==> src/rtl/softmax_pkg.sv <==
// Shared definitions for the softmax row sequencer and its tag FIFO.
package softmax_pkg;

    localparam int SM_LATENCY = 10;
    localparam int SM_LANES   = 16;

    typedef enum logic [1:0] {
        IDLE  = 2'd0,
        ISSUE = 2'd1,
        DRAIN = 2'd2,
        DONE  = 2'd3
    } sm_seq_state_t;

endpackage

==> src/rtl/sm_tag_fifo.sv <==
// Synchronous tag FIFO holding the row index of every row in flight through the processor.
module sm_tag_fifo #(
    parameter int WIDTH = 4,
    parameter int DEPTH = 16
) (
    input  logic             clk,
    input  logic             rst,
    input  logic             push,
    input  logic [WIDTH-1:0] push_data,
    input  logic             pop,
    output logic [WIDTH-1:0] head,
    output logic             full,
    output logic             empty
);
    localparam int PTR_W = (DEPTH > 1) ? $clog2(DEPTH) : 1;
    localparam int CNT_W = $clog2(DEPTH + 1);

    logic [WIDTH-1:0] mem_q [DEPTH];
    logic [WIDTH-1:0] mem_d [DEPTH];
    logic [PTR_W-1:0] wr_ptr_q, wr_ptr_d;
    logic [PTR_W-1:0] rd_ptr_q, rd_ptr_d;
    logic [CNT_W-1:0] count_q, count_d;
    logic             push_ok;
    logic             pop_ok;

    // Explicit wrap so non-power-of-two depths work.
    function automatic logic [PTR_W-1:0] ptr_inc(input logic [PTR_W-1:0] p);
        return (p == PTR_W'(DEPTH - 1)) ? '0 : p + PTR_W'(1);
    endfunction

    assign full    = (count_q == CNT_W'(DEPTH));
    assign empty   = (count_q == '0);
    assign push_ok = push && !full;
    assign pop_ok  = pop && !empty;
    assign head    = mem_q[rd_ptr_q];

    always_comb begin
        mem_d    = mem_q;
        wr_ptr_d = wr_ptr_q;
        rd_ptr_d = rd_ptr_q;
        count_d  = count_q;
        if (push_ok) begin
            mem_d[wr_ptr_q] = push_data;
            wr_ptr_d        = ptr_inc(wr_ptr_q);
        end
        if (pop_ok) begin
            rd_ptr_d = ptr_inc(rd_ptr_q);
        end
        if (push_ok && !pop_ok) begin
            count_d = count_q + CNT_W'(1);
        end else if (pop_ok && !push_ok) begin
            count_d = count_q - CNT_W'(1);
        end
    end

    always_ff @(posedge clk or posedge rst) begin
        if (rst) begin
            mem_q    <= '{default: '0};
            wr_ptr_q <= '0;
            rd_ptr_q <= '0;
            count_q  <= '0;
        end else begin
            mem_q    <= mem_d;
            wr_ptr_q <= wr_ptr_d;
            rd_ptr_q <= rd_ptr_d;
            count_q  <= count_d;
        end
    end

endmodule

==> src/rtl/softmax_row_sequencer.sv <==
// Streams tile rows from the score buffer into the softmax processor and steers
// the processor results back to the result buffer by row index.
//
// state | meaning
// IDLE  | waiting for start
// ISSUE | reading rows into the processor, one per unstalled cycle
// DRAIN | all rows issued, waiting for the last result
// DONE  | one-cycle completion pulse
module softmax_row_sequencer
    import softmax_pkg::*;
#(
    parameter int ROWS       = 16,
    parameter int ADDR_W     = 4,
    parameter int RD_LATENCY = 1,
    parameter int FIFO_DEPTH = 16
) (
    input  logic              clk,
    input  logic              rst,
    input  logic              start,
    input  logic [ADDR_W:0]   row_count,
    input  logic              hold,
    output logic              busy,
    output logic              done,
    output logic              src_rd_en,
    output logic [ADDR_W-1:0] src_rd_addr,
    output logic              sm_valid_in,
    input  logic              sm_valid_out,
    output logic              dst_wr_en,
    output logic [ADDR_W-1:0] dst_wr_addr,
    output logic              err_orphan
);
    sm_seq_state_t           state_q, state_d;
    logic [ADDR_W:0]         row_cnt_q, row_cnt_d;
    logic [ADDR_W:0]         issue_cnt_q, issue_cnt_d;
    logic [ADDR_W:0]         retire_cnt_q, retire_cnt_d;
    logic                    rd_en_q, rd_en_d;
    logic [ADDR_W-1:0]       rd_addr_q, rd_addr_d;
    logic                    busy_q, busy_d;
    logic                    done_q, done_d;
    logic                    err_q, err_d;
    logic [RD_LATENCY-1:0]   vin_pipe_q, vin_pipe_d;

    logic                    accept;
    logic [ADDR_W:0]         row_lim;
    logic [ADDR_W:0]         issue_base;
    logic [ADDR_W:0]         issue_next;
    logic                    issue_window;
    logic                    push;
    logic                    pop;
    logic                    orphan;
    logic                    fifo_full;
    logic                    fifo_empty;
    logic [ADDR_W-1:0]       fifo_head;

    sm_tag_fifo #(
        .WIDTH (ADDR_W),
        .DEPTH (FIFO_DEPTH)
    ) u_tag_fifo (
        .clk       (clk),
        .rst       (rst),
        .push      (push),
        .push_data (issue_base[ADDR_W-1:0]),
        .pop       (pop),
        .head      (fifo_head),
        .full      (fifo_full),
        .empty     (fifo_empty)
    );

    assign accept  = (state_q == IDLE) && start;
    assign row_lim = (row_count > (ADDR_W+1)'(ROWS)) ? (ADDR_W+1)'(ROWS) : row_count;
    assign pop     = sm_valid_out && !fifo_empty;
    assign orphan  = sm_valid_out && fifo_empty;

    // The first row is issued from the start cycle so the read lands in cycle 1.
    assign issue_base   = accept ? '0 : issue_cnt_q;
    assign issue_next   = issue_base + (ADDR_W+1)'(1);
    assign issue_window = (accept && (row_lim != '0)) || (state_q == ISSUE);
    assign push         = issue_window && !hold && !fifo_full;

    always_comb begin
        state_d      = state_q;
        row_cnt_d    = row_cnt_q;
        issue_cnt_d  = issue_cnt_q;
        retire_cnt_d = retire_cnt_q + (ADDR_W+1)'(pop);
        err_d        = err_q | orphan;
        rd_en_d      = push;
        rd_addr_d    = push ? issue_base[ADDR_W-1:0] : '0;

        for (int i = 0; i < RD_LATENCY; i++) begin
            vin_pipe_d[i] = (i == 0) ? rd_en_q : vin_pipe_q[(i == 0) ? 0 : i - 1];
        end

        case (state_q)
            IDLE: begin
                if (accept) begin
                    row_cnt_d    = row_lim;
                    err_d        = orphan;
                    retire_cnt_d = '0;
                    issue_cnt_d  = push ? issue_next : '0;
                    if (row_lim == '0) begin
                        state_d = DONE;
                    end else if (push && (issue_next == row_lim)) begin
                        state_d = DRAIN;
                    end else begin
                        state_d = ISSUE;
                    end
                end
            end
            ISSUE: begin
                if (push) begin
                    issue_cnt_d = issue_next;
                    if (issue_next == row_cnt_q) begin
                        state_d = DRAIN;
                    end
                end
            end
            DRAIN: begin
                if (retire_cnt_d >= row_cnt_q) begin
                    state_d = DONE;
                end
            end
            DONE: begin
                state_d = IDLE;
            end
            default: begin
                state_d = IDLE;
            end
        endcase

        busy_d = (state_d != IDLE);
        done_d = (state_d == DONE);
    end

    always_ff @(posedge clk or posedge rst) begin
        if (rst) begin
            state_q      <= IDLE;
            row_cnt_q    <= '0;
            issue_cnt_q  <= '0;
            retire_cnt_q <= '0;
            rd_en_q      <= 1'b0;
            rd_addr_q    <= '0;
            busy_q       <= 1'b0;
            done_q       <= 1'b0;
            err_q        <= 1'b0;
            vin_pipe_q   <= '0;
        end else begin
            state_q      <= state_d;
            row_cnt_q    <= row_cnt_d;
            issue_cnt_q  <= issue_cnt_d;
            retire_cnt_q <= retire_cnt_d;
            rd_en_q      <= rd_en_d;
            rd_addr_q    <= rd_addr_d;
            busy_q       <= busy_d;
            done_q       <= done_d;
            err_q        <= err_d;
            vin_pipe_q   <= vin_pipe_d;
        end
    end

    assign busy        = busy_q;
    assign done        = done_q;
    assign src_rd_en   = rd_en_q;
    assign src_rd_addr = rd_addr_q;
    assign sm_valid_in = vin_pipe_q[RD_LATENCY-1];
    assign dst_wr_en   = pop;
    assign dst_wr_addr = fifo_head;
    assign err_orphan  = err_q;

endmodule
==> config.mk <==
export PLATFORM = ihp-sg13g2
export DESIGN_NAME = softmax_row_sequencer
export DESIGN_NICKNAME = d
export VERILOG_FILES = /design/src/rtl/softmax_pkg.sv /design/src/rtl/sm_tag_fifo.sv /design/src/rtl/softmax_row_sequencer.sv
export SDC_FILE = /design/constraint.sdc
export NUM_CORES = 1
export LEC_CHECK = 0
export BUFFER_PORTS_ARGS = -buffer_cell sg13g2_buf_2
export CORE_AREA = 18 18 124 232
export DETAILED_ROUTE_END_ITERATION = 16
export DIE_AREA = 0 0 142 250
export SETUP_SLACK_MARGIN = 0.02
export SLEW_MARGIN = 20
export SYNTH_ARGS = -nofsm -noshare
export SYNTH_HDL_FRONTEND = slang
export SYNTH_SLANG_ARGS = --single-unit
==> constraint.sdc <==
create_clock -name clk -period 2.25 [get_ports clk]
set_clock_uncertainty 0.1 [all_clocks]
set_input_delay 0.1125 -clock clk [delete_from_list [all_inputs] [get_ports clk]]
set_output_delay 0.1125 -clock clk [all_outputs]
set_load 0.05 [all_outputs]
* Word level (Yosys, flattened, before mapping)
Cells that the tools add are included.
** Word-level totals
- Bits of input ports :: 10
- Register bits :: 103
- Word-level logic and storage cells :: 109
- Output and inout bits :: 14
** Cells by class
- Magnitude comparators :: 5
- Reductions and logical operators :: 27
- Multiplexer cells :: 28
- Bitwise operators :: 3
- Equality and inequality tests :: 11
- $add $sub $neg :: 6
** Operators with widths (count)
- 64-bit bitwise mux :: 1
- 5-bit 2-to-1 mux :: 9
- 4-bit 2-to-1 mux :: 6
- 4-bit binary-select mux with 4-bit select :: 1
- 4-bit demux with 4-bit select :: 1
- 1-bit logical AND :: 12
- 2-bit 2-to-1 mux :: 6
- 5-bit by 1-bit adder with 5-bit output (second input constant) :: 2
- 5-bit equality test :: 2
- 5-bit >= comparator (second input constant) :: 2
- 5-bit zero test :: 2
- 4-bit inverter with 5-bit output :: 2
- 5-bit case mux with 2 select lines :: 1
- 4-bit by 1-bit adder with 4-bit output (second input constant) :: 2
- 4-bit equality test (second input constant) :: 2
- 2-bit case mux with 4 select lines :: 1
- 2-bit equality test (second input constant) :: 3
- 2-bit nonzero test :: 3
- 5-bit by 1-bit adder with 5-bit output :: 1
- 5-bit equality test (second input constant) :: 1
- 5-bit >= comparator :: 1
- 5-bit greater-than comparator (second input constant) :: 1
- 1-bit zero test :: 5
- 5-bit by 1-bit < comparator with 1-bit output (second input constant) :: 1
- 10 further kinds :: 12

* Depth between registers and ports, before layout
Gate-level depths: netlist of the first run.
- Word-level depth :: 13
- Depth in mapped cells :: 11
- Depth with buffers taken out :: 8

* Cells and area by module
From an unflattened synthesis of the first run, not the netlist that was laid out.
** Unflattened totals
- Cells, all modules :: 474
- Area, all modules :: 9779.2 µm²
** Modules (own cells, without submodules)
- sm_tag_fifo :: sequential area each 3772.1 µm², cells each 262, area an instance 6644.2 µm², times used 1
- softmax_row_sequencer :: sequential area each 1273.7 µm², cells each 212, area an instance 3134.9 µm², times used 1

* Worst setup path before layout of the first run
Ideal clock, no wire load.
- Kind :: register to register
- Start :: register u_tag_fifo.count_q[0]
- End :: register busy_q, in the netlist busy
- Setup time :: 0.138 ns
- Data arrival time :: 1.385 ns
- Buffers on the path :: 2
- Cell stages (with the launch flop) :: 10
- Setup slack :: 0.627 ns
- Cells stage by stage :: dfrbpq_1 buf_16 nor4_2 a21o_2 buf_8 a221oi_1 a22oi_1 a221oi_1 a221oi_1 nand4_1
** On the way
- Cells in the longest elaborated chain, start to end :: 9
** Ends and longest elaborated chain
- start: declaration :: RTL line sm_tag_fifo.sv:22 : logic [CNT_W-1:0] count_q, count_d;
- start signal: assignment :: RTL line sm_tag_fifo.sv:66 : count_q <= count_d;
- parallel branches: the longest is 7 deep, another holds 5-bit by 1-bit adder with 5-bit output
- 2-bit case mux with 4 select lines * :: RTL line softmax_row_sequencer.sv:93 : case (state_q)
- 2-bit nonzero test * :: RTL line softmax_row_sequencer.sv:130 : busy_d = (state_d != IDLE);
- via busy_d :: RTL line softmax_row_sequencer.sv:38 : logic busy_q, busy_d;
- end signal: assignment :: RTL line softmax_row_sequencer.sv:153 : busy_q <= busy_d;
- end: declaration :: RTL line softmax_row_sequencer.sv:38
Mark *: on every way through the listed nets, which the timed path passes.
A chain may end at the register's enable or synchronous reset.

* Worst setup path in the final report of the first run
- Start :: register u_tag_fifo.count_q[0]
- End :: register u_tag_fifo.mem_q[0] (netlist bit)
** On the way
- Cells in the longest elaborated chain, start to end :: 4
** Ends and longest elaborated chain
- 5-bit equality test * :: RTL line sm_tag_fifo.sv:31 : assign full = (count_q == CNT_W'(DEPTH));
- 1-bit zero test * :: RTL line sm_tag_fifo.sv:33, softmax_row_sequencer.sv:78
- 1-bit logical AND :: RTL line softmax_row_sequencer.sv:78 : assign push = issue_window && !hold && !fifo_full;
- 1-bit logical AND * :: RTL line sm_tag_fifo.sv:33 : assign push_ok = push && !full;
- end signal: assignment :: RTL line sm_tag_fifo.sv:63 : mem_q <= mem_d;
- end: declaration :: RTL line sm_tag_fifo.sv:18 : logic [WIDTH-1:0] mem_q [DEPTH];
Every way passes the cells marked *; elsewhere a longest branch is shown, timed or not.

==> metrics.cfg, run 1 <==
[run_status]
status = finished, violations left
violations = max-fanout violations

[grt]
grt_pass1_wl_mm = 24.9
antenna_found_initial = 0
grt_pass1_vias = 3680
grt_max_degree = 17
grt_use_total = 0.0638
grt_overflow = 0

[die]
ios = 24
dieArea_sq_um = 35500
rows = 56
tap_cells = 0
die_w_um = 142
coreArea_sq_um = 22400
die_h_um = 250
initial_core_util = 0.434

[placement]
place.gp.congestion = 0.489
dp_hpwl_mm = 11.7
io_buffers = 23
placed_cell_area_sq_um = 9800

[yosys]
syn_inst = 449
synth_largest_area_cell = dfrbpq_1
synth_area_sq_um = 9690
synth.most_common_cell = dfrbpq_1
synthFlopType = dfrbpq_1
ys_ff_latch = 103
yosysTopAreaCellShare = 0.521
synth_cell_types = 38
ys_top_cells_by_area = dfrbpq_1 52%, mux2_1 13%, mux4_1 7.9%
synthTopCellsByCount = 103 x dfrbpq_1, 67 x mux2_1, 31 x buf_1, 20 x mux4_1
yosysWarnings = 1
seq_area_frac_synth = 0.521
syn_avg_cell_area_sq_um = 21.6
syn_nets = 459

[cells_and_area]
multi_input_area_sq_um = 4150
final.fill_count = 1218
drive_above_1_share = 0.117
ff_latch_area_sq_um = 5050
final_util = 0.478
finalInstanceArea_sq_um = 10700
fin_nets = 506
area_growth_pct = 10.4
antenna_cells = 0

[power_and_ir_drop]
ir_worst_vdd_v = 0.00472
p_int_mw = 5.58
comb_power_share = 0.278
power_mw = 7.49
p_switching_mw = 1.91
pwr_density_cell_nw_per_um2 = 700
power_leakage_nw = 800
clkPwrFrac = 0.215
seq_power_share = 0.507
switching_share = 0.255

[sta]
maxSlewHeadroom = 0.843
rsz0062_at_grt = no
fin_crit_sh = 0.880
hold_violations = 0
fmax_ghz = 0.505
tightest_slew_ns = 0.394
setup_viol = 0
tns_ns = 0
drv_fanout = 1
slew_viol_final = 0
finalCriticalPeriod_ns = 1.98

[route]
vias_per_cell = 6.85
drc = 0
via_count = 3447
drtIter0Drc = 169
drt_first_pass_iters = 4
wirelength_mm = 15.6
wire_per_inst_um = 31.0
detail-route-antenna-nets = 0

[clocking]
cts_made_buffers = 17
cts_buffer_depth = 2
clock_latency_ns = 0.30
clk_pin_slew_ns = 0.03
post_cts_resized = 0
tritoncts = built
numClockSinks = 103
cts_htree_levels = 4
cts_root_buf = buf_8

[worst_setup_path]
reg2reg_to = u_tag_fifo.mem_q[0]
critPathMaxFanout = 7
arrival_ns = 2.06
reg2reg_slack_ns = 0.27
critPathCaptureType = register
crit-reg2reg-launch = u_tag_fifo.count_q[0]
required_ns = 2.33
start_kind = register
rr_worst_depth = 8
critPathKind = register to register

[flow_run]
max_cap_viol_count = 0

[min_path]
min_path_type = input port to async pin

[cells in the final DEF (no fill, tap or decap)]
| master | instances |
|---|---|
| a21o_1 | 7 |
| a21o_2 | 1 |
| a21oi_1 | 10 |
| a21oi_2 | 1 |
| a221oi_1 | 7 |
| a22oi_1 | 6 |
| and2_1 | 12 |
| and3_1 | 1 |
| and4_1 | 2 |
| buf_1 | 39 |
| buf_16 | 16 |
| buf_2 | 25 |
| buf_8 | 1 |
| dfrbpq_1 | 103 |
| dlygate4sd3_1 | 6 |
| inv_1 | 24 |
| inv_2 | 2 |
| mux2_1 | 67 |
| mux2_2 | 1 |
| mux4_1 | 20 |
| nand2_1 | 17 |
| nand2_2 | 2 |
| nand2b_1 | 11 |
| nand3_1 | 10 |
| nand3b_1 | 3 |
| nand4_1 | 10 |
| nor2_1 | 18 |
| nor2b_1 | 5 |
| nor3_1 | 12 |
| nor3_2 | 4 |
| nor4_1 | 2 |
| nor4_2 | 6 |
| o21ai_1 | 17 |
| or2_1 | 4 |
| or3_1 | 1 |
| or4_1 | 3 |
| xnor2_1 | 18 |
| xor2_1 | 9 |
[worst max-delay path by stage]
stage                                startpoint                  end  cells after the start
final                     u_tag_fifo.count_q[0]  u_tag_fifo.mem_q[0]                      8
after floorplan                             rst                 busy                      1
after global placement    u_tag_fifo.count_q[0]  u_tag_fifo.mem_q[2]                      8
after CTS                 u_tag_fifo.count_q[0]  u_tag_fifo.mem_q[0]                      8
after global routing      u_tag_fifo.count_q[0]  u_tag_fifo.mem_q[0]                      8
after detailed placement  u_tag_fifo.count_q[0]  u_tag_fifo.mem_q[2]                      8
[worst max-delay path: stages, from the launching register on]
cell,delay [ns]
dfrbpq_1,0.25
nor4_2,0.13
a21oi_1,0.15
and2_1,0.19
nand2_1,0.17
inv_2,0.10
nand3_1,0.22
nor2_1,0.33
mux2_1,0.23
[power by group through the flow]
stage          Sequential, mW  Combinational (mW)  Clock, mW
2_1_floorplan            3.67                1.83          0
3_3_place_gp             3.81                2.06          0
3_5_place_dp             3.82                2.08          0
4_1_cts                  3.80                2.10       1.64
5_1_grt                  3.86                2.26       1.70
6_report                 3.80                2.08       1.61
[final cells by class]
type                            count  area share
Sequential cell                   103       0.472
Clock inverter                      9     0.00458
Inverter                           17     0.00899
Timing Repair Buffer               70      0.0568
Multi-Input combinational cell    287       0.388
Clock buffer                       17      0.0701
[through the flow]
step                hold slack [ns]  worst slack [ns]  std cells
floorplan                     0.121            0.0579        449
finish                       0.0334             0.271        503
detailed placement            0.104             0.275        471
global placement              0.106             0.328        471
global route                 0.0546             0.112        503
CTS                          0.0483             0.261        503
[cell families (layout without fill, tap and decap cells)]
kind of cell / after synthesis / in the layout / share of synthesized area
AO/OA/AOI/OAI: 49 / 49 / 0.0546
buffers and inverters: 59 / 113 / 0.0515
flip-flops: 103 / 103 / 0.521
AND/OR/NAND/NOR: 123 / 123 / 0.127
multiplexers: 88 / 88 / 0.206
XOR/XNOR: 27 / 27 / 0.0404
[metal layers]
layer / global-route usage / wire length, um / part of all wire
Metal2: 0.161 / 8240 / 0.53
Metal3: 0.100 / 7080 / 0.45
Metal4: 0 / 270 / 0.017
Metal5: 0 / 0 / 0
[registers in the layout (all words and copies together) (netlist names), 2 cells and up]
| register | count |
|---|---|
| retire_cnt_q | 5 |
| row_cnt_q | 5 |
| state_q | 2 |
| issue_cnt_q | 5 |
| u_tag_fifo.count_q | 5 |
| src_rd_addr | 4 |
| u_tag_fifo.wr_ptr_q | 4 |
| u_tag_fifo.rd_ptr_q | 4 |
| u_tag_fifo.mem_q | 64 |
[repair_timing]
action / 4_1_cts / 5_1_grt
hold endpoints to repair: 6 / 0
setup buffers: 0 / 0
hold buffers: 6 / 0
setup endpoints to repair: 0 / 0
(Power assumes the default switching activity.)
==> inputs of run 2 (changes only) <==
--- a/config.mk
+++ b/config.mk
@@ -6,9 +6,10 @@
 export NUM_CORES = 1
 export LEC_CHECK = 0
 export BUFFER_PORTS_ARGS = -buffer_cell sg13g2_buf_2
-export CORE_AREA = 18 18 124 232
+export CORE_AREA = 18 18 113 210
 export DETAILED_ROUTE_END_ITERATION = 16
-export DIE_AREA = 0 0 142 250
+export DIE_AREA = 0 0 131 228
+export PLACE_DENSITY = 0.77
 export SETUP_SLACK_MARGIN = 0.02
 export SLEW_MARGIN = 20
 export SYNTH_ARGS = -nofsm -noshare
==> metrics.cfg, run 2 (synthesis results as in run 1) <==
[run_status]
status = finished, violations left
violations = max-fanout violations

[clocking]
cts_setup_buffers = 0
numClockSinks = 103
clock_latency_ns = 0.29
cts_made_buffers = 17
cts_htree_levels = 4
cts_buffer_depth = 2
cts_root_buf = buf_8
clk_pin_slew_ns = 0.03
tritoncts = built

[sta]
setup_viol = 0
drv_fanout = 1
slew_viol_final = 0
worst_slack_ns = 0.174
tns_ns = 0
tightest_slew_ns = 0.456
fmax_ghz = 0.482
fin_crit_sh = 0.923
maxSlewHeadroom = 0.818
hold_violations = 0
rsz0062_at_grt = yes
finalCriticalPeriod_ns = 2.08

[power_and_ir_drop]
p_int_mw = 5.59
clkPwrFrac = 0.213
power_leakage_nw = 521
p_switching_mw = 1.95
comb_power_share = 0.282
ir_worst_vdd_v = 0.0109
seq_power_share = 0.506
pwr_density_cell_nw_per_um2 = 703
switching_share = 0.259
power_mw = 7.54

[worst_setup_path]
required_ns = 2.32
critPathKind = register to register
start_kind = register
critPathCaptureType = register
critPathMaxFanout = 8
arrival_ns = 2.15

[grt]
grt_use_total = 0.0801
grt_pass1_wl_mm = 26.1
grt_overflow = 0
antenna_found_initial = 0
grt_max_degree = 17
grt_pass1_vias = 3641

[die]
coreArea_sq_um = 17900
ios = 24
die_h_um = 228
dieArea_sq_um = 29900
rows = 50
die_w_um = 131
tap_cells = 0
initial_core_util = 0.542

[cells_and_area]
layout_commonest_cell = dfrbpq_1
top_register = u_tag_fifo.mem_q
fin_nets = 511
layout_common_cells = 103 x dfrbpq_1, 67 x mux2_1, 43 x buf_1
area_growth_pct = 10.7
largest_reg_flops = 64
antenna_cells = 0
drive_above_1_share = 0.118

[route]
route.metal3.wl_mm = 5.54
drtIter0Drc = 244
vias_per_cell = 7.22
metal4_length_mm = 1.22
via_count = 3669
wl_metal2_mm = 9.96
wirelength_mm = 16.7
drt_first_pass_iters = 4
detail-route-antenna-nets = 0
drc = 0
wire_per_inst_um = 32.9

[placement]
pre_cts_slack_ns = 0.199
place.gp.congestion = 0.482
dp_hpwl_mm = 13.1
io_buffers = 23

[flow_run]
max_cap_viol_count = 0

[min_path]
min_path_type = input port to async pin

-- run 2: metal layers --
metal | vias up | track usage | part of all wire
Metal1 | 1808 | - | -
Metal2 | 1732 | 0.246 | 0.60
Metal3 | 129 | 0.0906 | 0.33
Metal4 | 0 | 0.00622 | 0.073
Metal5 | - | 0 | 0
-- run 2: stage by stage --
step / utilization / cells / cell area [sq um] / hold slack [ns]
after detailed placement: 0.550 / 476 / 9840 / 0.108
after global routing: 0.601 / 508 / 10700 / 0.0597
final: 0.601 / 508 / 10700 / 0.0596
after floorplan: - / 449 / 9690 / 0.121
after global placement: 0.550 / 476 / 9840 / 0.0961
after CTS: 0.600 / 507 / 10700 / 0.000279
-- run 2: area by class of cell --
class                      instances  area, sq um
fill                             859         7140
sequential                       103         5050
multi-input combinational        287         4150
clock buffer                      17          749
timing repair buffer              75          646
inverter                          17         96.2
clock inverter                     9         49.0
-- run 2: critical path: stages (launching register included) --
cell      delay [ns]
dfrbpq_1        0.25
nor4_2          0.13
a21oi_1         0.18
and2_1          0.21
nand2_1         0.21
inv_2           0.16
nand3_1         0.20
nor2_1          0.30
mux2_1          0.22
-- run 2: final timing paths --
kind | start | to | slack [ns] | cells past startpoint
setup / recovery | u_tag_fifo.count_q[0] | u_tag_fifo.mem_q[18] | 0.17 | 8
hold / removal | rst | state_q[1] | 0.06 | 2
setup reg to reg | u_tag_fifo.count_q[0] | u_tag_fifo.mem_q[18] | 0.17 | 8
hold reg to reg | src_rd_en | sm_valid_in | 0.11 | 0
max in group asynchronous | rst | u_tag_fifo.mem_q[36] | 1.26 | 5
min in group clk | src_rd_en | sm_valid_in | 0.11 | 0
-- run 2: timing repair --
item | 4_1_cts | 5_1_grt
hold endpoints to repair | 6 | 1
setup endpoints to repair | 0 | 9
hold buffers | 5 | 1
gates resized for setup | 0 | 0
-- run 2: power groups by stage --
stage	clock (mW)	combinational [mW]	sequential, mW
floorplan	0	1.83	3.67
global placement	0	2.06	3.81
detailed placement	0	2.12	3.84
CTS	1.62	2.13	3.82
global route	1.68	2.29	3.88
finish	1.60	2.13	3.81
==> inputs of run 3 (changes only) <==
--- a/config.mk
+++ b/config.mk
@@ -9,6 +9,7 @@
 export CORE_AREA = 18 18 113 210
 export DETAILED_ROUTE_END_ITERATION = 16
 export DIE_AREA = 0 0 131 228
+export GPL_TIMING_DRIVEN = 0
 export PLACE_DENSITY = 0.77
 export SETUP_SLACK_MARGIN = 0.02
 export SLEW_MARGIN = 20
==> metrics.cfg, run 3 (synthesis results as in run 1) <==
[flow_run]
max_cap_viol_count = 0

[route]
drt_first_pass_iters = 5
via_count = 3854
vias_per_cell = 7.12
wire_per_inst_um = 31.9
detail-route-antenna-nets = 0
drc = 0
drtIter0Drc = 269
wirelength_mm = 17.2

[grt]
grt_use_total = 0.0819
grt_overflow = 0
grt_pass1_vias = 3762
antenna_found_initial = 0
grt_max_degree = 17
grt_pass1_wl_mm = 26.6

[cells_and_area]
layout_common_cells = 103 x dfrbpq_1, 68 x buf_1, 67 x mux2_1
stdcell_count = 541
layout_commonest_cell = dfrbpq_1
drive_above_1_share = 0.129
area_growth_pct = 14.3
top_register = u_tag_fifo.mem_q
final_util = 0.620
largest_reg_flops = 64
fin_nets = 544
antenna_cells = 0
final.fill_count = 832

[worst_setup_path]
critPathKind = register to register
required_ns = 2.31
arrival_ns = 2.13
critPathCaptureType = register
start_kind = register
critPathMaxFanout = 8

[power_and_ir_drop]
ir_worst_vdd_v = 0.00460
power_mw = 7.73
pwr_density_cell_nw_per_um2 = 697
power_leakage_nw = 506

[run_status]
violations = max-fanout violations
status = finished, violations left

[clocking]
clk_pin_slew_ns = 0.03
clock_latency_ns = 0.30
cts_made_buffers = 17
cts_htree_levels = 4
numClockSinks = 103
cts_root_buf = buf_8
tritoncts = built
cts_buffer_depth = 2

[placement]
post-place-cells = 508
place.gp.congestion = 0.503
io_buffers = 21
dp_hpwl_mm = 13.4

[sta]
maxSlewHeadroom = 0.779
hold_violations = 0
slew_viol_final = 0
rsz0062_at_grt = yes
setup_viol = 0
tightest_slew_ns = 0.553
fin_crit_sh = 0.921
drv_fanout = 1
finalCriticalPeriod_ns = 2.07
fmax_ghz = 0.483

[die]
ios = 24
die_w_um = 131
dieArea_sq_um = 29900
tap_cells = 0
initial_core_util = 0.542
die_h_um = 228
rows = 50
coreArea_sq_um = 17900

[min_path]
min_path_type = input port to register

-- run 3: cell count changes in the layout (fill, tap and decap cells not counted), sizes merged --
cell,change
buf,+33
-- run 3: per-stage QoR --
stage                     setup slack [ns]  hold slack, ns  TNS (ns)  cell area (sq um)
after floorplan                     0.0579           0.121         0               9690
after global placement              -0.580          0.0943    -55.22               9880
after detailed placement            0.0419          0.0946         0              10200
after CTS                           0.0250           0.106         0              11100
after global routing                0.0135           0.107         0              11100
final                                0.178           0.104         0              11100
-- run 3: final timing paths --
path                       slack, ns                   end  depth (start not counted)                  start
min in group asynchronous       0.23            state_q[0]                          4                    rst
hold reg to reg                 0.10           sm_valid_in                          0              src_rd_en
hold / removal                  0.10        issue_cnt_q[0]                          5                   hold
setup / recovery                0.18                  busy                         11  u_tag_fifo.count_q[0]
max in group asynchronous       1.21  u_tag_fifo.mem_q[27]                          6                    rst
setup reg to reg                0.18                  busy                         11  u_tag_fifo.count_q[0]
-- run 3: power breakdown --
group	total (mW)	switching, mW	internal, mW
logic	2.48	1.25	1.22
registers	3.64	0.226	3.41
clock network	1.61	0.536	1.08
-- run 3: what timing repair did --
item                                    in CTS  in global routing
resized for setup                            0                  3
endpoints found under the setup margin       0                 13
endpoints found under the hold margin        6                  0
hold buffers                                 6                  0
setup buffers                                0                  1
-- run 3: final cells by class --
type,count,area (sq um),share of cell area
inverter,17,96.2,0.00868
timing repair buffer,66,575,0.0519
buffer,42,403,0.0364
multi-input combinational,287,4160,0.376
clock inverter,9,49.0,0.00442
sequential,103,5050,0.455
clock buffer,17,749,0.0676
-- run 3: per-layer routing --
layer   routed length (um)  GRT usage
Metal3                5740     0.0926
Metal4                1120    0.00878
Metal2               10400      0.250
Metal5                   0          0
-- run 3: worst max-delay path, stage by stage, from the launching register on --
cell      delay (ns)
dfrbpq_1        0.20
buf_16          0.09
nor4_2          0.33
a21o_2          0.21
buf_8           0.07
buf_1           0.17
a221oi_1        0.13
a22oi_1         0.14
a221oi_1        0.10
a221oi_1        0.17
buf_2           0.13
nand4_1         0.10
